<file path="src/rtl/parking_pkg.sv">
// Shared types and sizes for the 4-slot parking gate controller.
package parking_pkg;

    localparam int unsigned NUM_SLOTS = 4;
    localparam int unsigned SLOT_W    = 2;

    typedef logic [SLOT_W-1:0]    slot_t;
    typedef logic [NUM_SLOTS-1:0] occ_t;

    typedef enum logic [2:0] {
        ST_IDLE       = 3'd0,
        ST_ENTRY_GATE = 3'd1,
        ST_EXIT_BILL  = 3'd2,
        ST_EXIT_PAY   = 3'd3,
        ST_EXIT_GATE  = 3'd4
    } state_e;

endpackage

</file>
<file path="src/rtl/slot_alloc_pe.sv">
// Lowest-free-slot priority encoder over the occupancy vector.
module slot_alloc_pe
    import parking_pkg::*;
(
    input  occ_t  occ,
    output slot_t free_idx,
    output logic  none_free
);

    // Scan from the top so the lowest free index is the last one written.
    always_comb begin
        free_idx  = '0;
        none_free = 1'b1;
        for (int i = NUM_SLOTS - 1; i >= 0; i--) begin
            if (!occ[i]) begin
                free_idx  = SLOT_W'(i);
                none_free = 1'b0;
            end
        end
    end

endmodule

</file>
<file path="src/rtl/parking_gate_controller.sv">
// Entry/exit barrier sequencer: slot allocation, exit validation, billing handshake.
module parking_gate_controller
    import parking_pkg::*;
#(
    parameter int unsigned GATE_CYCLES = 16,
    parameter int unsigned PAY_TIMEOUT = 1000
) (
    input  logic       clk,
    input  logic       rst,
    input  logic       entry_req,
    input  logic       exit_req,
    input  logic [1:0] exit_req_slot,
    input  logic       pay_ok,
    output logic [3:0] occupancy,
    output logic       exit_pulse,
    output logic [1:0] exit_slot,
    output logic       entry_grant,
    output logic [1:0] entry_slot,
    output logic       entry_reject,
    output logic       exit_reject,
    output logic       gate_in_open,
    output logic       gate_out_open,
    output logic       full,
    output logic       busy
);

    localparam int unsigned GATE_W = $clog2(GATE_CYCLES + 1);
    localparam int unsigned PAY_W  = $clog2(PAY_TIMEOUT + 1);

    state_e            state_q, state_d;
    logic              entry_pend_q, entry_pend_d;
    logic              exit_pend_q, exit_pend_d;
    slot_t             req_slot_q, req_slot_d;
    logic              prio_exit_q, prio_exit_d;
    occ_t              occ_q, occ_d;
    slot_t             entry_slot_q, entry_slot_d;
    slot_t             exit_slot_q, exit_slot_d;
    logic              entry_grant_q, entry_grant_d;
    logic              entry_reject_q, entry_reject_d;
    logic              exit_pulse_q, exit_pulse_d;
    logic              exit_reject_q, exit_reject_d;
    logic              gate_in_q, gate_in_d;
    logic              gate_out_q, gate_out_d;
    logic [GATE_W-1:0] gate_tmr_q, gate_tmr_d;
    logic [PAY_W-1:0]  pay_tmr_q, pay_tmr_d;

    slot_t free_idx;
    logic  none_free;
    logic  serve_entry, serve_exit;

    slot_alloc_pe u_alloc (
        .occ       (occ_q),
        .free_idx  (free_idx),
        .none_free (none_free)
    );

    always_comb begin
        state_d        = state_q;
        entry_pend_d   = entry_pend_q;
        exit_pend_d    = exit_pend_q;
        req_slot_d     = req_slot_q;
        prio_exit_d    = prio_exit_q;
        occ_d          = occ_q;
        entry_slot_d   = entry_slot_q;
        exit_slot_d    = exit_slot_q;
        entry_grant_d  = 1'b0;
        entry_reject_d = 1'b0;
        exit_pulse_d   = 1'b0;
        exit_reject_d  = 1'b0;
        gate_in_d      = gate_in_q;
        gate_out_d     = gate_out_q;
        gate_tmr_d     = gate_tmr_q;
        pay_tmr_d      = pay_tmr_q;
        serve_entry    = 1'b0;
        serve_exit     = 1'b0;

        // The fairness toggle only moves when both sides are contending.
        if (state_q == ST_IDLE) begin
            if (entry_pend_q && exit_pend_q) begin
                serve_exit  = prio_exit_q;
                serve_entry = !prio_exit_q;
                prio_exit_d = !prio_exit_q;
            end else begin
                serve_entry = entry_pend_q;
                serve_exit  = exit_pend_q;
            end
        end

        if (serve_entry) entry_pend_d = 1'b0;
        if (serve_exit)  exit_pend_d  = 1'b0;
        if (!entry_pend_q && entry_req) entry_pend_d = 1'b1;
        if (!exit_pend_q && exit_req) begin
            exit_pend_d = 1'b1;
            req_slot_d  = exit_req_slot;
        end

        case (state_q)
            ST_IDLE: begin
                if (serve_entry) begin
                    if (none_free) begin
                        entry_reject_d = 1'b1;
                    end else begin
                        occ_d[free_idx] = 1'b1;
                        entry_slot_d    = free_idx;
                        entry_grant_d   = 1'b1;
                        gate_in_d       = 1'b1;
                        gate_tmr_d      = GATE_W'(GATE_CYCLES);
                        state_d         = ST_ENTRY_GATE;
                    end
                end else if (serve_exit) begin
                    if (!occ_q[req_slot_q]) begin
                        exit_reject_d = 1'b1;
                    end else begin
                        exit_slot_d  = req_slot_q;
                        exit_pulse_d = 1'b1;
                        state_d      = ST_EXIT_BILL;
                    end
                end
            end
            ST_ENTRY_GATE: begin
                if (gate_tmr_q == GATE_W'(1)) begin
                    gate_in_d = 1'b0;
                    state_d   = ST_IDLE;
                end else begin
                    gate_tmr_d = gate_tmr_q - GATE_W'(1);
                end
            end
            ST_EXIT_BILL: begin
                pay_tmr_d = PAY_W'(PAY_TIMEOUT);
                state_d   = ST_EXIT_PAY;
            end
            ST_EXIT_PAY: begin
                if (pay_ok) begin
                    occ_d[exit_slot_q] = 1'b0;
                    gate_out_d         = 1'b1;
                    gate_tmr_d         = GATE_W'(GATE_CYCLES);
                    state_d            = ST_EXIT_GATE;
                end else if (pay_tmr_q == PAY_W'(1)) begin
                    exit_reject_d = 1'b1;
                    state_d       = ST_IDLE;
                end else begin
                    pay_tmr_d = pay_tmr_q - PAY_W'(1);
                end
            end
            ST_EXIT_GATE: begin
                if (gate_tmr_q == GATE_W'(1)) begin
                    gate_out_d = 1'b0;
                    state_d    = ST_IDLE;
                end else begin
                    gate_tmr_d = gate_tmr_q - GATE_W'(1);
                end
            end
            default: state_d = ST_IDLE;
        endcase
    end

    always_ff @(posedge clk or posedge rst) begin
        if (rst) begin
            state_q        <= ST_IDLE;
            entry_pend_q   <= 1'b0;
            exit_pend_q    <= 1'b0;
            req_slot_q     <= '0;
            prio_exit_q    <= 1'b1;
            occ_q          <= '0;
            entry_slot_q   <= '0;
            exit_slot_q    <= '0;
            entry_grant_q  <= 1'b0;
            entry_reject_q <= 1'b0;
            exit_pulse_q   <= 1'b0;
            exit_reject_q  <= 1'b0;
            gate_in_q      <= 1'b0;
            gate_out_q     <= 1'b0;
            gate_tmr_q     <= '0;
            pay_tmr_q      <= '0;
        end else begin
            state_q        <= state_d;
            entry_pend_q   <= entry_pend_d;
            exit_pend_q    <= exit_pend_d;
            req_slot_q     <= req_slot_d;
            prio_exit_q    <= prio_exit_d;
            occ_q          <= occ_d;
            entry_slot_q   <= entry_slot_d;
            exit_slot_q    <= exit_slot_d;
            entry_grant_q  <= entry_grant_d;
            entry_reject_q <= entry_reject_d;
            exit_pulse_q   <= exit_pulse_d;
            exit_reject_q  <= exit_reject_d;
            gate_in_q      <= gate_in_d;
            gate_out_q     <= gate_out_d;
            gate_tmr_q     <= gate_tmr_d;
            pay_tmr_q      <= pay_tmr_d;
        end
    end

    assign occupancy     = occ_q;
    assign exit_pulse    = exit_pulse_q;
    assign exit_slot     = exit_slot_q;
    assign entry_grant   = entry_grant_q;
    assign entry_slot    = entry_slot_q;
    assign entry_reject  = entry_reject_q;
    assign exit_reject   = exit_reject_q;
    assign gate_in_open  = gate_in_q;
    assign gate_out_open = gate_out_q;
    assign full          = &occ_q;
    assign busy          = (state_q != ST_IDLE);

endmodule

</file>
<file path="config.mk">
export PLATFORM = asap7
export DESIGN_NAME = parking_gate_controller
export DESIGN_NICKNAME = d
export VERILOG_FILES = /design/src/rtl/parking_pkg.sv /design/src/rtl/slot_alloc_pe.sv /design/src/rtl/parking_gate_controller.sv
export SDC_FILE = /design/constraint.sdc
export NUM_CORES = 1
export LEC_CHECK = 0
export ABC_AREA = 1
export CORE_MARGIN = 1.5
export CORE_UTILIZATION = 50
export CORNER = BC
export DETAILED_ROUTE_END_ITERATION = 10
export DONT_BUFFER_PORTS = 1
export PLACE_DENSITY = 0.73
export SLEW_MARGIN = 20
export SYNTH_ARGS = -nofsm -noshare
export SYNTH_HDL_FRONTEND = slang
export SYNTH_HIERARCHICAL = 1
export SYNTH_MINIMUM_KEEP_SIZE = 0
export SYNTH_SLANG_ARGS = --single-unit
</file>
<file path="constraint.sdc">
# times in ps, capacitances in fF
create_clock -name clk -period 220 [get_ports clk]
set_input_delay 44 -clock clk [delete_from_list [all_inputs] [get_ports clk]]
set_output_delay 44 -clock clk [all_outputs]
set_load 1 [all_outputs]
</file>
<file path="asap7_excerpts/config.mk">
# Excerpt of asap7/config.mk
# The design's config.mk overrides what is set with ?=.
export DONT_USE_CELLS          = *x1p*_ASAP7* *xp*_ASAP7*
export DONT_USE_CELLS          += SDF* ICG*
export IO_PLACER_H             ?= M4
export IO_PLACER_V             ?= M5
export MIN_ROUTING_LAYER       ?= M2
export MIN_CLK_ROUTING_LAYER   ?= M4
export MAX_ROUTING_LAYER       ?= M7
</file>
<file path="asap7_excerpts/tech.lef">
# Excerpt of asap7/lef/asap7_tech_1x_201209.lef
LAYER M1
  TYPE ROUTING ;
  DIRECTION VERTICAL ;
  PITCH 0.036 ;
  WIDTH 0.018 ;
END M1
LAYER M2
  TYPE ROUTING ;
  DIRECTION HORIZONTAL ;
  WIDTH 0.018 ;
  PITCH 0.045 0.036 ;
END M2
LAYER M3
  TYPE ROUTING ;
  DIRECTION VERTICAL ;
  PITCH 0.036 ;
  WIDTH 0.018 ;
END M3
LAYER M4
  TYPE ROUTING ;
  DIRECTION HORIZONTAL ;
  PITCH 0.048 ;
  WIDTH 0.024 ;
END M4
LAYER M5
  TYPE ROUTING ;
  DIRECTION VERTICAL ;
  PITCH 0.048 ;
  WIDTH 0.024 ;
END M5
LAYER M6
  TYPE ROUTING ;
  DIRECTION HORIZONTAL ;
  PITCH 0.064 ;
  WIDTH 0.032 ;
END M6
LAYER M7
  TYPE ROUTING ;
  DIRECTION VERTICAL ;
  PITCH 0.064 ;
  WIDTH 0.032 ;
  TYPE ROUTING ;
  DIRECTION VERTICAL ;
END M7
# Excerpt of asap7/lef/asap7sc7p5t_28_R_1x_220121a.lef
SITE asap7sc7p5t
  CLASS CORE ;
  SIZE 0.054 BY 0.270 ;
END asap7sc7p5t
</file>
<file path="asap7_excerpts/setRC.tcl">
# Excerpt of asap7/setRC.tcl
# kohm/um and fF/um, for estimates until the routed wires are extracted.
set_layer_rc -layer M2 -resistance 4.62311E-02 -capacitance 1.84542E-01
set_layer_rc -layer M3 -resistance 3.63251E-02 -capacitance 1.53955E-01
set_layer_rc -layer M4 -resistance 2.03083E-02 -capacitance 1.89434E-01
set_layer_rc -layer M5 -resistance 1.93005E-02 -capacitance 1.71593E-01
set_layer_rc -layer M6 -resistance 1.18619E-02 -capacitance 1.76146E-01
set_layer_rc -layer M7 -resistance 1.25311E-02 -capacitance 1.47030E-01
set_wire_rc -signal -resistance 3.23151E-02 -capacitance 1.73323E-01
set_wire_rc -clock -resistance 5.13971E-02 -capacitance 1.44549E-01
</file>
<file path="asap7_excerpts/cells.lib">
/* An excerpt, not the whole library; the values are those that the flow read. Cells: for some kinds
   of gate, the type with the most total area after synthesis (run 1). It also covers part of the
   worst setup path after layout (run 1). Delay tables are given for some arcs of that path, cut to
   the rows and columns near its slews and loads. Where several tables fit an arc's edges, the
   slowest sets its delay; tables that set no delay on this path are left out. All files have the
   units and conditions of the first. Everything else is left out. */
/* asap7/lib/NLDM/asap7sc7p5t_AO_RVT_FF_nldm_211120.lib.gz */
library (asap7sc7p5t_AO_RVT_FF_nldm_211120) {
  delay_model : table_lookup;
  capacitive_load_unit (1,ff);
  leakage_power_unit : "1pW";
  time_unit : "1ps";
  voltage_unit : "1V";
  nom_temperature : 0;
  nom_voltage : 0.77;
  operating_conditions (PVT_0P77V_0C) {
    process : 1;
    temperature : 0;
    voltage : 0.77;
  }
  cell (AO21x1_ASAP7_75t_R) {
    area : 0.08748;
    leakage_power () {
      value : 82.0151;
    }
    pin (Y) {
      direction : output;
      function : "(A1 * A2) + (B)";
    }
    pin (A1) {
      direction : input;
      capacitance : 0.620008;
      rise_capacitance : 0.620008;
      fall_capacitance : 0.611597;
    }
    pin (A2) {
      direction : input;
      capacitance : 0.634173;
      rise_capacitance : 0.634173;
      fall_capacitance : 0.634001;
    }
    pin (B) {
      direction : input;
      capacitance : 0.634463;
      rise_capacitance : 0.626818;
      fall_capacitance : 0.634463;
    }
  }
}
/* asap7/lib/NLDM/asap7sc7p5t_INVBUF_RVT_FF_nldm_220122.lib.gz */
library (asap7sc7p5t_INVBUF_RVT_FF_nldm_211120) {
  lu_table_template (delay_template_7x7_x1) {
    variable_1 : input_net_transition;
    variable_2 : total_output_net_capacitance;
  }
  cell (INVx1_ASAP7_75t_R) {
    area : 0.04374;
    leakage_power () {
      value : 32.6162;
    }
    pin (Y) {
      direction : output;
      function : "!A";
    }
    pin (A) {
      direction : input;
      capacitance : 0.683716;
      rise_capacitance : 0.683678;
      fall_capacitance : 0.683716;
    }
  }
  cell (INVx3_ASAP7_75t_R) {
    area : 0.0729;
    pin (Y) {
      direction : output;
      function : "!A";
      timing () {
        related_pin : "A";
        timing_sense : negative_unate;
        timing_type : combinational;
        cell_fall (delay_template_7x7_x1) {
          index_1 ("40, 80, 160");
          index_2 ("2.88, 5.76, 11.52, 23.04");
          values ( \
            "10.3766, 14.8628, 21.7159, 32.1808", \
            "12.9761, 18.9832, 28.1473, 41.9186", \
            "15.8353, 23.78, 36.1412, 54.7289" \
          );
        }
      }
    }
    pin (A) {
      direction : input;
      capacitance : 1.95945;
      rise_capacitance : 1.95867;
      fall_capacitance : 1.95945;
    }
  }
}
/* asap7/lib/NLDM/asap7sc7p5t_OA_RVT_FF_nldm_211120.lib.gz */
library (asap7sc7p5t_OA_RVT_FF_nldm_211120) {
  lu_table_template (delay_template_7x7_x1) {
    variable_1 : input_net_transition;
    variable_2 : total_output_net_capacitance;
  }
  cell (OAI21x1_ASAP7_75t_R) {
    area : 0.11664;
    pin (Y) {
      direction : output;
      function : "(!A1 * !A2) + (!B)";
      timing () {
        related_pin : "B";
        timing_sense : negative_unate;
        timing_type : combinational;
        when : "(!A1 * A2)";
        cell_rise (delay_template_7x7_x1) {
          index_1 ("10, 20, 40");
          index_2 ("0.72, 1.44");
          values ( \
            "5.77036, 7.0775", \
            "7.50921, 9.28714", \
            "9.86958, 12.2873" \
          );
        }
      }
    }
    pin (A1) {
      direction : input;
      capacitance : 1.23921;
      rise_capacitance : 1.23921;
      fall_capacitance : 1.22492;
    }
    pin (A2) {
      direction : input;
      capacitance : 1.07892;
      rise_capacitance : 1.07761;
      fall_capacitance : 1.07892;
    }
    pin (B) {
      direction : input;
      capacitance : 1.37889;
      rise_capacitance : 1.37827;
      fall_capacitance : 1.37889;
    }
  }
}
/* asap7/lib/NLDM/asap7sc7p5t_SIMPLE_RVT_FF_nldm_211120.lib.gz */
library (asap7sc7p5t_SIMPLE_RVT_FF_nldm_250407) {
  lu_table_template (delay_template_7x7) {
    variable_1 : input_net_transition;
    variable_2 : total_output_net_capacitance;
  }
  cell (NAND2x1_ASAP7_75t_R) {
    area : 0.08748;
    cell_leakage_power : 73.0228;
    leakage_power () {
      value : 73.0228;
    }
    pin (Y) {
      direction : output;
      function : "(!A) + (!B)";
      timing () {
        related_pin : "A";
        timing_sense : negative_unate;
        timing_type : combinational;
        cell_fall (delay_template_7x7) {
          index_1 ("20, 40");
          index_2 ("0.72, 1.44");
          values ( \
            "7.63134, 9.55224", \
            "8.94421, 11.3913" \
          );
        }
      }
    }
    pin (A) {
      direction : input;
      capacitance : 1.07898;
      rise_capacitance : 1.07898;
      fall_capacitance : 1.04531;
    }
    pin (B) {
      direction : input;
      capacitance : 1.08055;
      rise_capacitance : 1.07894;
      fall_capacitance : 1.08055;
    }
  }
  cell (NAND3x1_ASAP7_75t_R) {
    area : 0.16038;
    pin (Y) {
      direction : output;
      function : "(!A) + (!B) + (!C)";
      timing () {
        related_pin : "A";
        timing_sense : negative_unate;
        timing_type : combinational;
        cell_rise (delay_template_7x7) {
          index_1 ("10, 20, 40");
          index_2 ("0.72, 1.44, 2.88");
          values ( \
            "8.72899, 10.8343, 14.9172", \
            "11.1919, 13.8669, 18.2093", \
            "14.7761, 18.2424, 23.8799" \
          );
        }
      }
    }
    pin (A) {
      direction : input;
      capacitance : 1.42068;
      rise_capacitance : 1.41627;
      fall_capacitance : 1.42068;
    }
    pin (B) {
      direction : input;
      capacitance : 1.38196;
      rise_capacitance : 1.38196;
      fall_capacitance : 1.33708;
    }
    pin (C) {
      direction : input;
      capacitance : 1.33341;
      rise_capacitance : 1.33341;
      fall_capacitance : 1.28371;
    }
  }
  cell (NOR2x1_ASAP7_75t_R) {
    area : 0.08748;
    cell_leakage_power : 45.8729;
    leakage_power () {
      value : 45.8729;
    }
    pin (Y) {
      direction : output;
      function : "(!A * !B)";
    }
    pin (A) {
      direction : input;
      capacitance : 1.08944;
      rise_capacitance : 1.05275;
      fall_capacitance : 1.08944;
    }
    pin (B) {
      direction : input;
      capacitance : 1.10419;
      rise_capacitance : 1.10419;
      fall_capacitance : 1.10223;
    }
  }
}
/* asap7/lib/NLDM/asap7sc7p5t_SEQ_RVT_FF_nldm_220123.lib */
library (asap7sc7p5t_SEQ_RVT_FF_nldm_220123) {
  lu_table_template (delay_template_7x7) {
    variable_1 : input_net_transition;
    variable_2 : total_output_net_capacitance;
  }
  cell (DFFASRHQNx1_ASAP7_75t_R) {
    area : 0.37908;
    leakage_power () {
      value : 190.671;
    }
    pin (QN) {
      direction : output;
      function : "IQN";
      timing () {
        related_pin : "CLK";
        timing_sense : non_unate;
        timing_type : rising_edge;
        cell_rise (delay_template_7x7) {
          index_1 ("20, 40, 80");
          index_2 ("2.88, 5.76, 11.52");
          values ( \
            "50.5411, 60.2201, 76.7139", \
            "54.4694, 64.1477, 80.6348", \
            "59.6159, 69.2883, 85.7843" \
          );
        }
      }
    }
    pin (CLK) {
      direction : input;
      capacitance : 0.503152;
      rise_capacitance : 0.503152;
      fall_capacitance : 0.502958;
    }
    pin (D) {
      direction : input;
      capacitance : 0.623429;
      rise_capacitance : 0.623429;
      fall_capacitance : 0.620511;
    }
    pin (RESETN) {
      direction : input;
      capacitance : 0.802909;
      rise_capacitance : 0.802909;
      fall_capacitance : 0.800303;
    }
    pin (SETN) {
      direction : input;
      capacitance : 1.16446;
      rise_capacitance : 1.16211;
      fall_capacitance : 1.16446;
    }
    ff (IQN,IQNN) {
      clear : "!SETN";
      clocked_on : "CLK";
      next_state : "!D";
      preset : "!RESETN";
    }
  }
}
</file>
Word level (Yosys, flattened, before mapping)
Index checks and enable logic that the tools add are counted.
{"block": "word_totals", "register_bits": 37, "latch_bits": 0, "mem_bits_ro": 0, "word_cells": 139, "inputBits": 7, "output_inout_bits": 16, "ramBits": 0, "memories": 0}
{"block": "op_classes", "muxes": 64, "n_addsub": 2, "reduce_logical": 28, "magnitude_cmp": 5, "mul": 0, "n_div": 0, "eq_ne": 19, "shift": 0, "n_bitwise": 5}
{"cell": "1-bit two-way mux", "n": 34}
{"cell": "3-bit two-way mux", "n": 7}
{"cell": "10-bit two-way mux", "n": 2}
{"cell": "5-bit two-way mux", "n": 4}
{"cell": "10-bit one-hot mux with 2 select lines", "n": 1}
{"cell": "2-bit != test (second input constant)", "n": 8}
{"cell": "4-bit AND reduction", "n": 4}
{"cell": "5-bit one-hot mux with 3 select lines", "n": 1}
{"cell": "4-bit two-way mux", "n": 3}
{"cell": "3-bit one-hot mux with 4 select lines", "n": 1}
{"cell": "2-bit nonzero test", "n": 6}
{"cell": "10-bit by 1-bit equality test with 1-bit output (second input constant)", "n": 1}
{"cell": "5-bit AND reduction", "n": 2}
{"cell": "10-bit by 1-bit subtractor with 10-bit output (second input constant)", "n": 1}
{"cell": "2-bit by 3-bit less-than comparator with 1-bit output (second input constant)", "n": 3}
{"cell": "3-bit != test (second input constant)", "n": 3}
{"cell": "3-bit AND reduction", "n": 3}
{"cell": "2-bit two-way mux", "n": 4}
{"cell": "4-bit one-hot mux with 2 select lines", "n": 1}
{"cell": "3-bit by 2-bit equality test with 1-bit output (second input constant)", "n": 2}
{"cell": "1-bit one-hot mux with 2 select lines", "n": 3}
{"cell": "3-bit nonzero test", "n": 2}
{"cell": "5-bit by 1-bit equality test with 1-bit output (second input constant)", "n": 1}
{"cell": "1-bit logical AND", "n": 5}
{"cell": "16 further kinds", "n": 21}

Longest topological paths before layout
Gate-level depths: netlist (run 1).
{"block": "depth", "depth_word": 12, "ltp_mapped": 9, "mapped_depth_nobuf": 9}

Modules after synthesis
The synthesis (run 1) kept the hierarchy.
{"mod": "parking_gate_controller", "cells_per_inst": 268, "seq_area_each_um2": 14.026, "instances": 1, "area_per_inst_um2": 35.152}
{"mod": "slot_alloc_pe", "cells_per_inst": 8, "seq_area_each_um2": 0.000, "instances": 1, "area_per_inst_um2": 0.744}

Worst setup path before layout (run 1)
No wires, ideal clock.
{"block": "synth_path", "path_kind": "register -> register", "startpoint": "register occ_q[1], in the netlist occupancy[1]", "endpoint": "register occ_q[3], in the netlist occupancy[3]", "arrival_time_ps": 194.3, "path_stages_with_launch": 10, "required_ps": 204.9, "setup_time_ps": 15.1, "path_buffers": 0, "synth_period_minus_slack_ps": 209.4, "setup_slack_ps": 10.6, "cell_sequence": "DFFASRHQNx1 INVx1 NAND2x2 NOR2x1 INVx1 NAND2x1 AOI21x1 AND2x2 NAND2x1 OAI21x1"}
{"block": "synth_via", "word_cells_on_any_way": 15, "classes_between": "order compare: 2; eq/ne: 1; mux: 9; bitwise: 1; reduce/logical: 2"}
{"item": "from (decl)", "line": "parking_gate_controller.sv:35", "rtl": "occ_t occ_q, occ_d;"}
{"item": "from (signal assigned)", "line": "parking_gate_controller.sv:164", "rtl": "occ_q <= '0;"}
{"item": "from (signal assigned)", "line": "parking_gate_controller.sv:181", "rtl": "occ_q <= occ_d;"}
{"item": "1-bit two-way mux (2 in series)", "line": "slot_alloc_pe.sv:15", "rtl": "if (!occ[i]) begin"}
{"item": "via none_free", "line": "parking_gate_controller.sv:48", "rtl": "logic none_free;"}
{"item": "2-bit != test (no source line)"}
{"item": "4-bit AND reduction (no source line)"}
The timed path passes the listed nets, and every way through them passes these cells. The select of a mux whose other input is x is not followed.
A chain may end at the register's enable or synchronous reset.

Final worst setup path (run 1)
{"block": "layout_path", "startpoint": "register state_q[0]", "endpoint": "register gate_tmr_q[3]"}
{"block": "layout_via", "elab_chain_cells": 4, "word_cells_on_any_way": 13, "classes_between": "eq/ne: 7; mux: 2; reduce/logical: 4"}
{"item": "from (decl)", "line": "parking_gate_controller.sv:30", "rtl": "state_e state_q, state_d;"}
{"item": "from (signal assigned)", "line": "parking_gate_controller.sv:176", "rtl": "state_q <= state_d;"}
{"item": "3-bit equality test (tied with other cells)", "line": "parking_gate_controller.sv:97", "rtl": "case (state_q)"}
{"item": "2-bit OR reduction (no source line) / 1-bit two-way mux (equally long branches)"}
{"item": "2-bit != test (no source line) / 3-bit nonzero test (equally long branches)"}
{"item": "5-bit AND reduction (no source line)"}
{"item": "to (signal assigned)", "line": "parking_gate_controller.sv:190", "rtl": "gate_tmr_q <= gate_tmr_d;"}
{"item": "to (decl)", "line": "parking_gate_controller.sv:44", "rtl": "logic [GATE_W-1:0] gate_tmr_q, gate_tmr_d;"}
Several ways; a longest one is shown, not always the timed one.

The excerpt's cells in the synthesized netlist (run 1)
{"cell_type": "DFFASRHQNx1", "n": 37, "total_area_um2": 14.026}
{"cell_type": "NOR2x1", "n": 43, "total_area_um2": 3.762}
{"cell_type": "NAND2x1", "n": 40, "total_area_um2": 3.499}
{"cell_type": "AO21x1", "n": 24, "total_area_um2": 2.100}
{"cell_type": "INVx1", "n": 43, "total_area_um2": 1.881}
{"cell_type": "OAI21x1", "n": 16, "total_area_um2": 1.866}
{"cell_type": "NAND3x1", "n": 6, "total_area_um2": 0.962}
{"cell_type": "INVx3", "n": 2, "total_area_um2": 0.146}
{"cell_type": "types not in the excerpt (20)", "n": 65, "total_area_um2": 7.654}
{"cell_type": "total", "n": 276, "total_area_um2": 35.896}

Worst setup path after layout (run 1), arc by arc
Loads are pin plus wire capacitance. Wire resistance can move a delay away from a plain table lookup.
{"block": "layout_launch", "path_kind": "register -> register", "launch_clock_arrival_ps": 37.9}
{"cell_type": "DFFASRHQNx1", "pins": "CLK->QN", "edge_in_out": "rise->rise", "wire_delay_in_ps": 0.0, "input_slew_ps": 24.7, "fanout": 6, "load_cap_fF": 8.16, "cell_delay_ps": 67.5}
{"cell_type": "INVx3", "pins": "A->Y", "edge_in_out": "rise->fall", "wire_delay_in_ps": 0.8, "input_slew_ps": 59.6, "fanout": 5, "load_cap_fF": 8.37, "cell_delay_ps": 20.1}
{"cell_type": "NAND3x1", "pins": "A->Y", "edge_in_out": "fall->rise", "wire_delay_in_ps": 0.7, "input_slew_ps": 28.4, "fanout": 2, "load_cap_fF": 1.85, "cell_delay_ps": 17.1}
{"cell_type": "NAND2x1", "pins": "A->Y", "edge_in_out": "rise->fall", "wire_delay_in_ps": 0.1, "input_slew_ps": 20.6, "fanout": 1, "load_cap_fF": 1.24, "cell_delay_ps": 9.0}
{"cell_type": "NAND2x1", "pins": "B->Y", "edge_in_out": "fall->rise", "wire_delay_in_ps": 0.1, "input_slew_ps": 13.9, "fanout": 5, "load_cap_fF": 6.28, "cell_delay_ps": 24.0}
{"cell_type": "NAND2x1", "pins": "B->Y", "edge_in_out": "rise->fall", "wire_delay_in_ps": 0.7, "input_slew_ps": 44.4, "fanout": 2, "load_cap_fF": 3.07, "cell_delay_ps": 18.3}
{"cell_type": "NAND2x2", "pins": "B->Y", "edge_in_out": "fall->rise", "wire_delay_in_ps": 0.3, "input_slew_ps": 24.9, "fanout": 6, "load_cap_fF": 6.75, "cell_delay_ps": 20.0}
{"cell_type": "NAND2x1", "pins": "B->Y", "edge_in_out": "rise->fall", "wire_delay_in_ps": 0.6, "input_slew_ps": 29.3, "fanout": 1, "load_cap_fF": 1.45, "cell_delay_ps": 11.0}
{"cell_type": "OAI21x1", "pins": "B->Y", "edge_in_out": "fall->rise", "wire_delay_in_ps": 0.1, "input_slew_ps": 14.4, "fanout": 1, "load_cap_fF": 0.72, "cell_delay_ps": 6.5}
{"block": "layout_capture", "arrival_time_ps": 234.7, "required_ps": 246.7, "setup_slack_ps": 12.0}

==> results of run 1 <==
sequential cells by signal, summed over array words and instances, names as in the netlist, 2 cells and up:
name	count
pay_tmr_q	10
gate_tmr_q	5
occupancy	4
state_q	3
entry_slot	2
exit_slot	2
req_slot_q	2
cell families after synthesis:
family          count (synthesis)
other cells                     1
simple gates                  116
flops                          37
compound gates                 66
buf+inv                        54
xor+xnor                        2
power by group through the flow:
| stage | logic [uW] | clock network (uW) | registers, uW |
|---|---|---|---|
| after CTS | 1080 | 147 | 507 |
| after global placement | 1060 | 0 | 514 |
| final | 1090 | 145 | 499 |
| after floorplan | 980 | 0 | 493 |
| after detailed placement | 1080 | 0 | 514 |
| after global routing | 1140 | 153 | 508 |
cells in the final DEF, fill, tap and decap left out, types with 4 or more instances in the layout:
master | synthesis | routed
NOR2x1 | 43 | 43
INVx1 | 43 | 43
NAND2x1 | 40 | 40
DFFASRHQNx1 | 37 | 37
TIEHIx1 | 1 | 37
AO21x1 | 24 | 24
BUFx3 | 1 | 17
OAI21x1 | 16 | 16
AOI21x1 | 11 | 11
AND2x2 | 9 | 9
OA21x2 | 8 | 8
NAND3x1 | 6 | 6
BUFx2 | 1 | 6
NAND2x2 | 4 | 4
NOR2x2 | 4 | 4
NOR3x1 | 4 | 4
AO21x2 | 4 | 4
cell type report:
class                           instances  area (um^2)  share of cell area, %
Tap cell                               60         1.75                   4.30
Multi-Input combinational cell        184         18.9                   46.4
Sequential cell                        37         14.0                   34.5
Tie cell                               37         1.62                   3.98
Timing Repair Buffer                   17         1.49                   3.66
Inverter                               48         2.20                   5.42
Clock inverter                          1       0.0729                  0.179
Clock buffer                            7        0.612                   1.51
metal layers:
layer | track usage (%) | vias to the layer above | wire [um]
M4 | 2.00 | 17 | 51
M1 | - | 929 | -
M6 | 0 | 0 | 0
M3 | 12.2 | 84 | 318
M5 | 1.36 | 0 | 16
M7 | 0 | - | 0
M2 | 12.3 | 1244 | 215
timing repair:
action,CTS,global route
setup buffers,0,2
endpoints found under the hold margin,0,0
endpoints found under the setup margin,0,3
how the worst max path moves through the flow:
stage	startpoint	endpoint	slack, ps
2_1_floorplan	occupancy[1]	occupancy[3]	11
3_3_place_gp	state_q[2]	pay_tmr_q[7]	13
3_5_place_dp	state_q[2]	pay_tmr_q[7]	10
4_1_cts	state_q[2]	pay_tmr_q[5]	6
5_1_grt	state_q[0]	gate_tmr_q[4]	3
6_report	state_q[0]	gate_tmr_q[3]	12
through the flow:
step / std cells / util, %
global placement: 381 / 58.3
floorplan: 312 / -
finish: 391 / 59.6
CTS: 389 / 59.3
global route: 391 / 59.6
detailed placement: 381 / 58.3
critical path: stages, from the launching register on:
cell,delay (ps)
DFFASRHQNx1,67
INVx3,20
NAND3x1,17
NAND2x1,9
NAND2x1,24
NAND2x1,18
NAND2x2,20
NAND2x1,11
OAI21x1,7
==> summary.md, run 1 <==
| Metric | Value |
|---|---|
| CP max FO | `6` |
| Num ports | `23` |
| Final min period | `208 ps` |
| Hold buffer count at CTS | `0` |
| Routed WL | `602 um` |
| Share of cells above drive strength 1 | `19.3%` |
| Status | `finished clean` |
| Area contributors post-synth | `DFFASRHQNx1 39%, NOR2x1 10%, NAND2x1 9.7%, AO21x1 5.8%, INVx1 5.2%` |
| Vias/cell | `5.82` |
| CTS tree | `built` |
| Max Clock Skew | `4.03 ps` |
| Syn Inst Count | `276` |
| Die ar. | `132 um^2` |
| Worst skew pair latency | `39 ps` |
| XOR/XNOR Fraction of Synth Area | `0.894%` |
| Tot Pwr | `1730 uW` |
| CTS root buf | `BUFx2` |
| Setup crit start kind | `register` |
| Hold_ws | `3.55 ps` |
| DP HPWL | `494 um` |
| Worst-Margin Slew | `98.0 ps` |
| Worst-case clock buffer depth | `2` |
| Worst slew margin | `69.4%` |
| Number of port buffers | `0` |
| Seq pwr share | `28.8%` |
| RePlAce Congestion | `0.537` |
| Hold path startpoint | `exit_req` |
| Tightest Hold Check Type | `in2reg` |
| Worst EP required | `247 ps` |
| Final-report hold violation count | `0` |
| Synth cell types | `28` |
| Core area | `68.2 um^2` |
| GRT Util Overall | `5.76%` |
| Starting DRT DRC Count | `54` |
| Post-Syn Area per Cell | `0.130 um^2` |
| DP Area | `39.8 um^2` |
| Clock power share | `8.3%` |
| Simple-Gate Fraction of Synth Area | `32.3%` |
| Reg2reg start | `state_q[0]` |
| CP arrival | `235 ps` |
| Die Ht | `11.5 um` |
| Yosys Warn Count | `33` |
| Pwr/cell area | `42,600 nW/um^2` |
| WL/cell | `1.54 um` |
| Antenna-violating nets left | `0` |
| Grt ovf | `0` |
| Ys async rst share | `100%` |
| Final Instance Area | `40.6 um^2` |
| Post-synthesis adder-cell area fraction | `0%` |
| Logic pwr share | `62.8%` |
| Cell row count | `30` |
| Setup TNS | `0 ps` |
| Area fraction in compound gates after synthesis | `19.5%` |
| RSZ-0062 raised after global routing | `no` |
| Drt pass-1 iters | `3` |
| Antenna Cells | `0` |
| Post-synthesis register bit count | `37` |
| CTS HTree Levels | `2` |
| Fin worst setup slack | `12.0 ps` |
| Peak VDD IR | `7.44 mV` |
| Largest net degree at the start of global routing | `15` |
| Num Clock Sinks | `37` |
| Crit path kind | `reg2reg` |
| Top-area cell type share of the netlist area | `39.1%` |
| CP Capture Type | `register` |
| Area growth syn-to-layout | `13.2%` |
| Final count of negative-setup-slack endpoints | `0` |
| Total number of vias | `2,274` |
| Worst r2r dst | `gate_tmr_q[3]` |
| Post-CTS Resized | `0` |
| Largest family of logic cells by synthesized area | `simple AND/OR/NAND/NOR gates` |
| # DRC | `0` |
| Post-synth top area cell | `DFFASRHQNx1` |
| Hold depth | `2` |
| Vias in the first global route | `2,131` |
| Peak Freq | `4810 MHz` |
| Cell Area, Synth | `35.9 um^2` |
| R2r setup slk | `12 ps` |
| Initial Util | `52.6%` |
| Max-cap violations | `0` |
| Num CTS Buffers | `5` |
| Nets@finish | `337` |
| Main flop type after synthesis | `DFFASRHQNx1` |
| Sw frac | `49.5%` |
| Final period utilization | `94.5%` |
| Switching power | `858 uW` |
| Fill cell count | `389` |
| Post-synthesis sequential area ratio | `39.1%` |
| Slew Viols, Final | `0` |
| FF-to-FF path depth | `8` |
| Global-route wire length before repair | `1.01 mm` |
| Clock-pin slew on the worst setup and hold paths | `25 ps` |
| Hold Path End | `exit_pend_q` |
| Post-synth top cells | `43 x INVx1, 43 x NOR2x1, 40 x NAND2x1, 37 x DFFASRHQNx1, 24 x AO21x1` |
| Int Pwr | `874 uW` |
| Die W | `11.5 um` |
| Lkg Pwr | `0.0199 uW` |
| Place WS | `10.4 ps` |
No activity file was read; power rests on OpenSTA's default activity.
==> run 2, diff against run 1 <==
--- a/config.mk
+++ b/config.mk
@@ -9,6 +9,7 @@
 export CORE_MARGIN = 1.5
 export CORE_UTILIZATION = 50
 export CORNER = BC
+export CTS_BUF_LIST = BUFx8_ASAP7_75t_R
 export DETAILED_ROUTE_END_ITERATION = 10
 export DONT_BUFFER_PORTS = 1
 export PLACE_DENSITY = 0.73
==> summary.md, run 2 (synthesis gave the netlist of run 1 again) <==
| Metric | Value |
|---|---|
| Peak VDD IR | `7.79 mV (+4.7%)` |
| GRT Util Overall | `5.85% (+0.094 points)` |
| Final-report hold violation count | `0 (unchanged)` |
| DR WL M3 | `313 um (-1.6%)` |
| Worst-Margin Slew | `96.7 ps (-1.30 ps)` |
| DP Area | `39.8 um^2 (unchanged)` |
| Worst path slowest cell | `DFFASRHQNx1` |
| Vias/cell | `5.86 (+0.84%)` |
| Nets@finish | `337 (unchanged)` |
| Die W | `11.5 um (unchanged)` |
| Crit-path cells | `INVx3 -> NAND3x1 -> NAND2x1 -> NAND2x1 -> NAND2x1 -> NAND2x2 -> NAND2x1 -> OAI21x1` |
| Clock-pin slew on the worst setup and hold paths | `12 ps (-13 ps)` |
| Core area | `68.2 um^2 (unchanged)` |
| CP max stage delay | `64 ps (-3 ps)` |
| Worst EP required | `242 ps (-5 ps)` |
| CP Capture Type | `register` |
| Final period utilization | `94.0% (-0.60 points)` |
| Slew Viols, Final | `0 (unchanged)` |
| WL/cell | `1.54 um (-0.17%)` |
| Commonest non-fill, non-tap cell in the layout | `INVx1` |
| Max reg flops | `10 (unchanged)` |
| Max Clock Skew | `1.59 ps (-2.44 ps)` |
| Grt ovf | `0 (unchanged)` |
| Num CTS Buffers | `5 (unchanged)` |
| Share of cells above drive strength 1 | `19.0% (-0.30 points)` |
| CP arrival | `229 ps (-6 ps)` |
| Die Ht | `11.5 um (unchanged)` |
| Final count of negative-setup-slack endpoints | `0 (unchanged)` |
| M2 WL | `213 um (-0.93%)` |
| Worst-case clock buffer depth | `2 (unchanged)` |
| Setup TNS | `0 ps (unchanged)` |
| Crit path max-delay family | `simple AND/OR/NAND/NOR gates` |
| RSZ-0062 raised after global routing | `no` |
| CP max FO | `6 (unchanged)` |
| Hold depth | `2 (unchanged)` |
| Sw frac | `47.7% (-1.8 points)` |
| Fill cell count | `383 (-1.5%)` |
| Total number of vias | `2,293 (+0.84%)` |
| Hold buffer count at CTS | `0 (unchanged)` |
| CTS tree | `built` |
| DP HPWL | `494 um (unchanged)` |
| Hold_ws | `8.06 ps (+4.50 ps)` |
| Clock power share | `12.1% (+3.8 points)` |
| Max-cap violations | `0 (unchanged)` |
| Largest Register | `pay_tmr_q` |
| Crit path kind | `reg2reg` |
| Starting DRT DRC Count | `55 (+1.9%)` |
| CP Buf/Inv Count | `1 (unchanged)` |
| Lkg Pwr | `0.0205 uW (+2.6%)` |
| CTS root buf | `BUFx8` |
| Worst slew margin | `69.8% (+0.41 points)` |
| Die ar. | `132 um^2 (unchanged)` |
| Final min period | `207 ps (-1.31 ps)` |
| Final Instance Area | `41.1 um^2 (+1.2%)` |
| Peak Freq | `4840 MHz (+0.63%)` |
| Pwr/cell area | `43,900 nW/um^2 (+3.1%)` |
| Antenna Cells | `0 (unchanged)` |
| Seq pwr share | `27.8% (-1.0 points)` |
| Drt pass-1 iters | `2 (-1)` |
| Antenna-violating nets left | `0 (unchanged)` |
| # DRC | `0 (unchanged)` |
| Top cell by count, worst path | `NAND2x1` |
| Area growth syn-to-layout | `14.6%` |
| Worst skew pair latency | `36 ps (-3 ps)` |
| Initial Util | `52.6% (unchanged)` |
| Post-CTS Resized | `0 (unchanged)` |
| M4 WL post-DR | `56 um (+9.8%)` |
| CTS HTree Levels | `2 (unchanged)` |
| Setup crit start kind | `register` |
| Cell row count | `30 (unchanged)` |
| Routed WL | `601 um (-0.17%)` |
| Number of port buffers | `0 (unchanged)` |
| Status | `finished clean` |
| CP Depth | `8 (unchanged)` |
| Switching power | `862 uW (+0.50%)` |
| Most frequent cells in the layout | `44 x INVx1, 43 x NOR2x1, 40 x NAND2x1, 37 x DFFASRHQNx1, 37 x TIEHIx1` |
| Int Pwr | `944 uW (+8.0%)` |
| Largest net degree at the start of global routing | `15 (unchanged)` |
| FF-to-FF path depth | `8 (unchanged)` |
| RePlAce Congestion | `0.537 (unchanged)` |
| Global-route wire length before repair | `1.02 mm (+0.59%)` |
| Vias in the first global route | `2,125 (-0.28%)` |
| Tightest Hold Check Type | `in2reg` |
| Num Clock Sinks | `37 (unchanged)` |
| Logic pwr share | `60.2% (-2.6 points)` |
| Num ports | `23 (unchanged)` |
[run 2: cell types whose count changed in the layout (fill, tap and decap cells not counted), sizes merged]
cell / before / now
INV: 49 / 50
BUF: 24 / 23
[run 2: routing by layer]
| layer | GRT usage (%) | part of all wire, % |
|---|---|---|
| M2 | 12.5 | 35 |
| M3 | 12.1 | 52 |
| M4 | 2.18 | 9.3 |
| M5 | 1.63 | 2.8 |
| M6 | 0 | 0 |
| M7 | 0 | 0 |
[run 2: final timing paths]
check	end	from	slack (ps)
min in group asynchronous	pay_tmr_q[6]	rst	16
worst min register to register	gate_out_open	gate_out_open	39
max in group asynchronous	gate_out_open	rst	150
worst min-delay path	exit_pend_q	exit_req	8
worst max register to register	gate_tmr_q[4]	state_q[0]	13
worst max-delay path	gate_tmr_q[4]	state_q[0]	13
[run 2: repair_timing]
item	CTS	global route
hold endpoints to repair	0	0
setup buffers	0	2
setup endpoints to repair	0	1
[run 2: power groups by stage]
stage | registers, uW | clock network, uW | logic, uW
2_1_floorplan | 493 | 0 | 980
3_3_place_gp | 514 | 0 | 1060
3_5_place_dp | 514 | 0 | 1080
4_1_cts | 510 | 219 | 1080
5_1_grt | 510 | 227 | 1140
6_report | 502 | 218 | 1090
[run 2: metrics by stage]
stage	worst slack, ps	total power [uW]	utilization (%)	cells
final	13.3	1810	60.3	391
after global routing	5.26	1880	60.3	391
after CTS	8.74	1810	60.0	389
after detailed placement	10.4	1590	58.3	381
after global placement	13.3	1580	58.3	381
after floorplan	10.6	1470	-	312
[run 2: layout make-up]
cell class	count	area, um^2	area share, %
flip-flops and latches	37	14.0	34.1
clock buffers	6	1.05	2.55
tie cells	37	1.62	3.93
inverters	48	2.20	5.35
clock inverters	2	0.117	0.284
repair buffers	17	1.49	3.62
multi-input cells	184	18.9	45.9
well taps	60	1.75	4.25
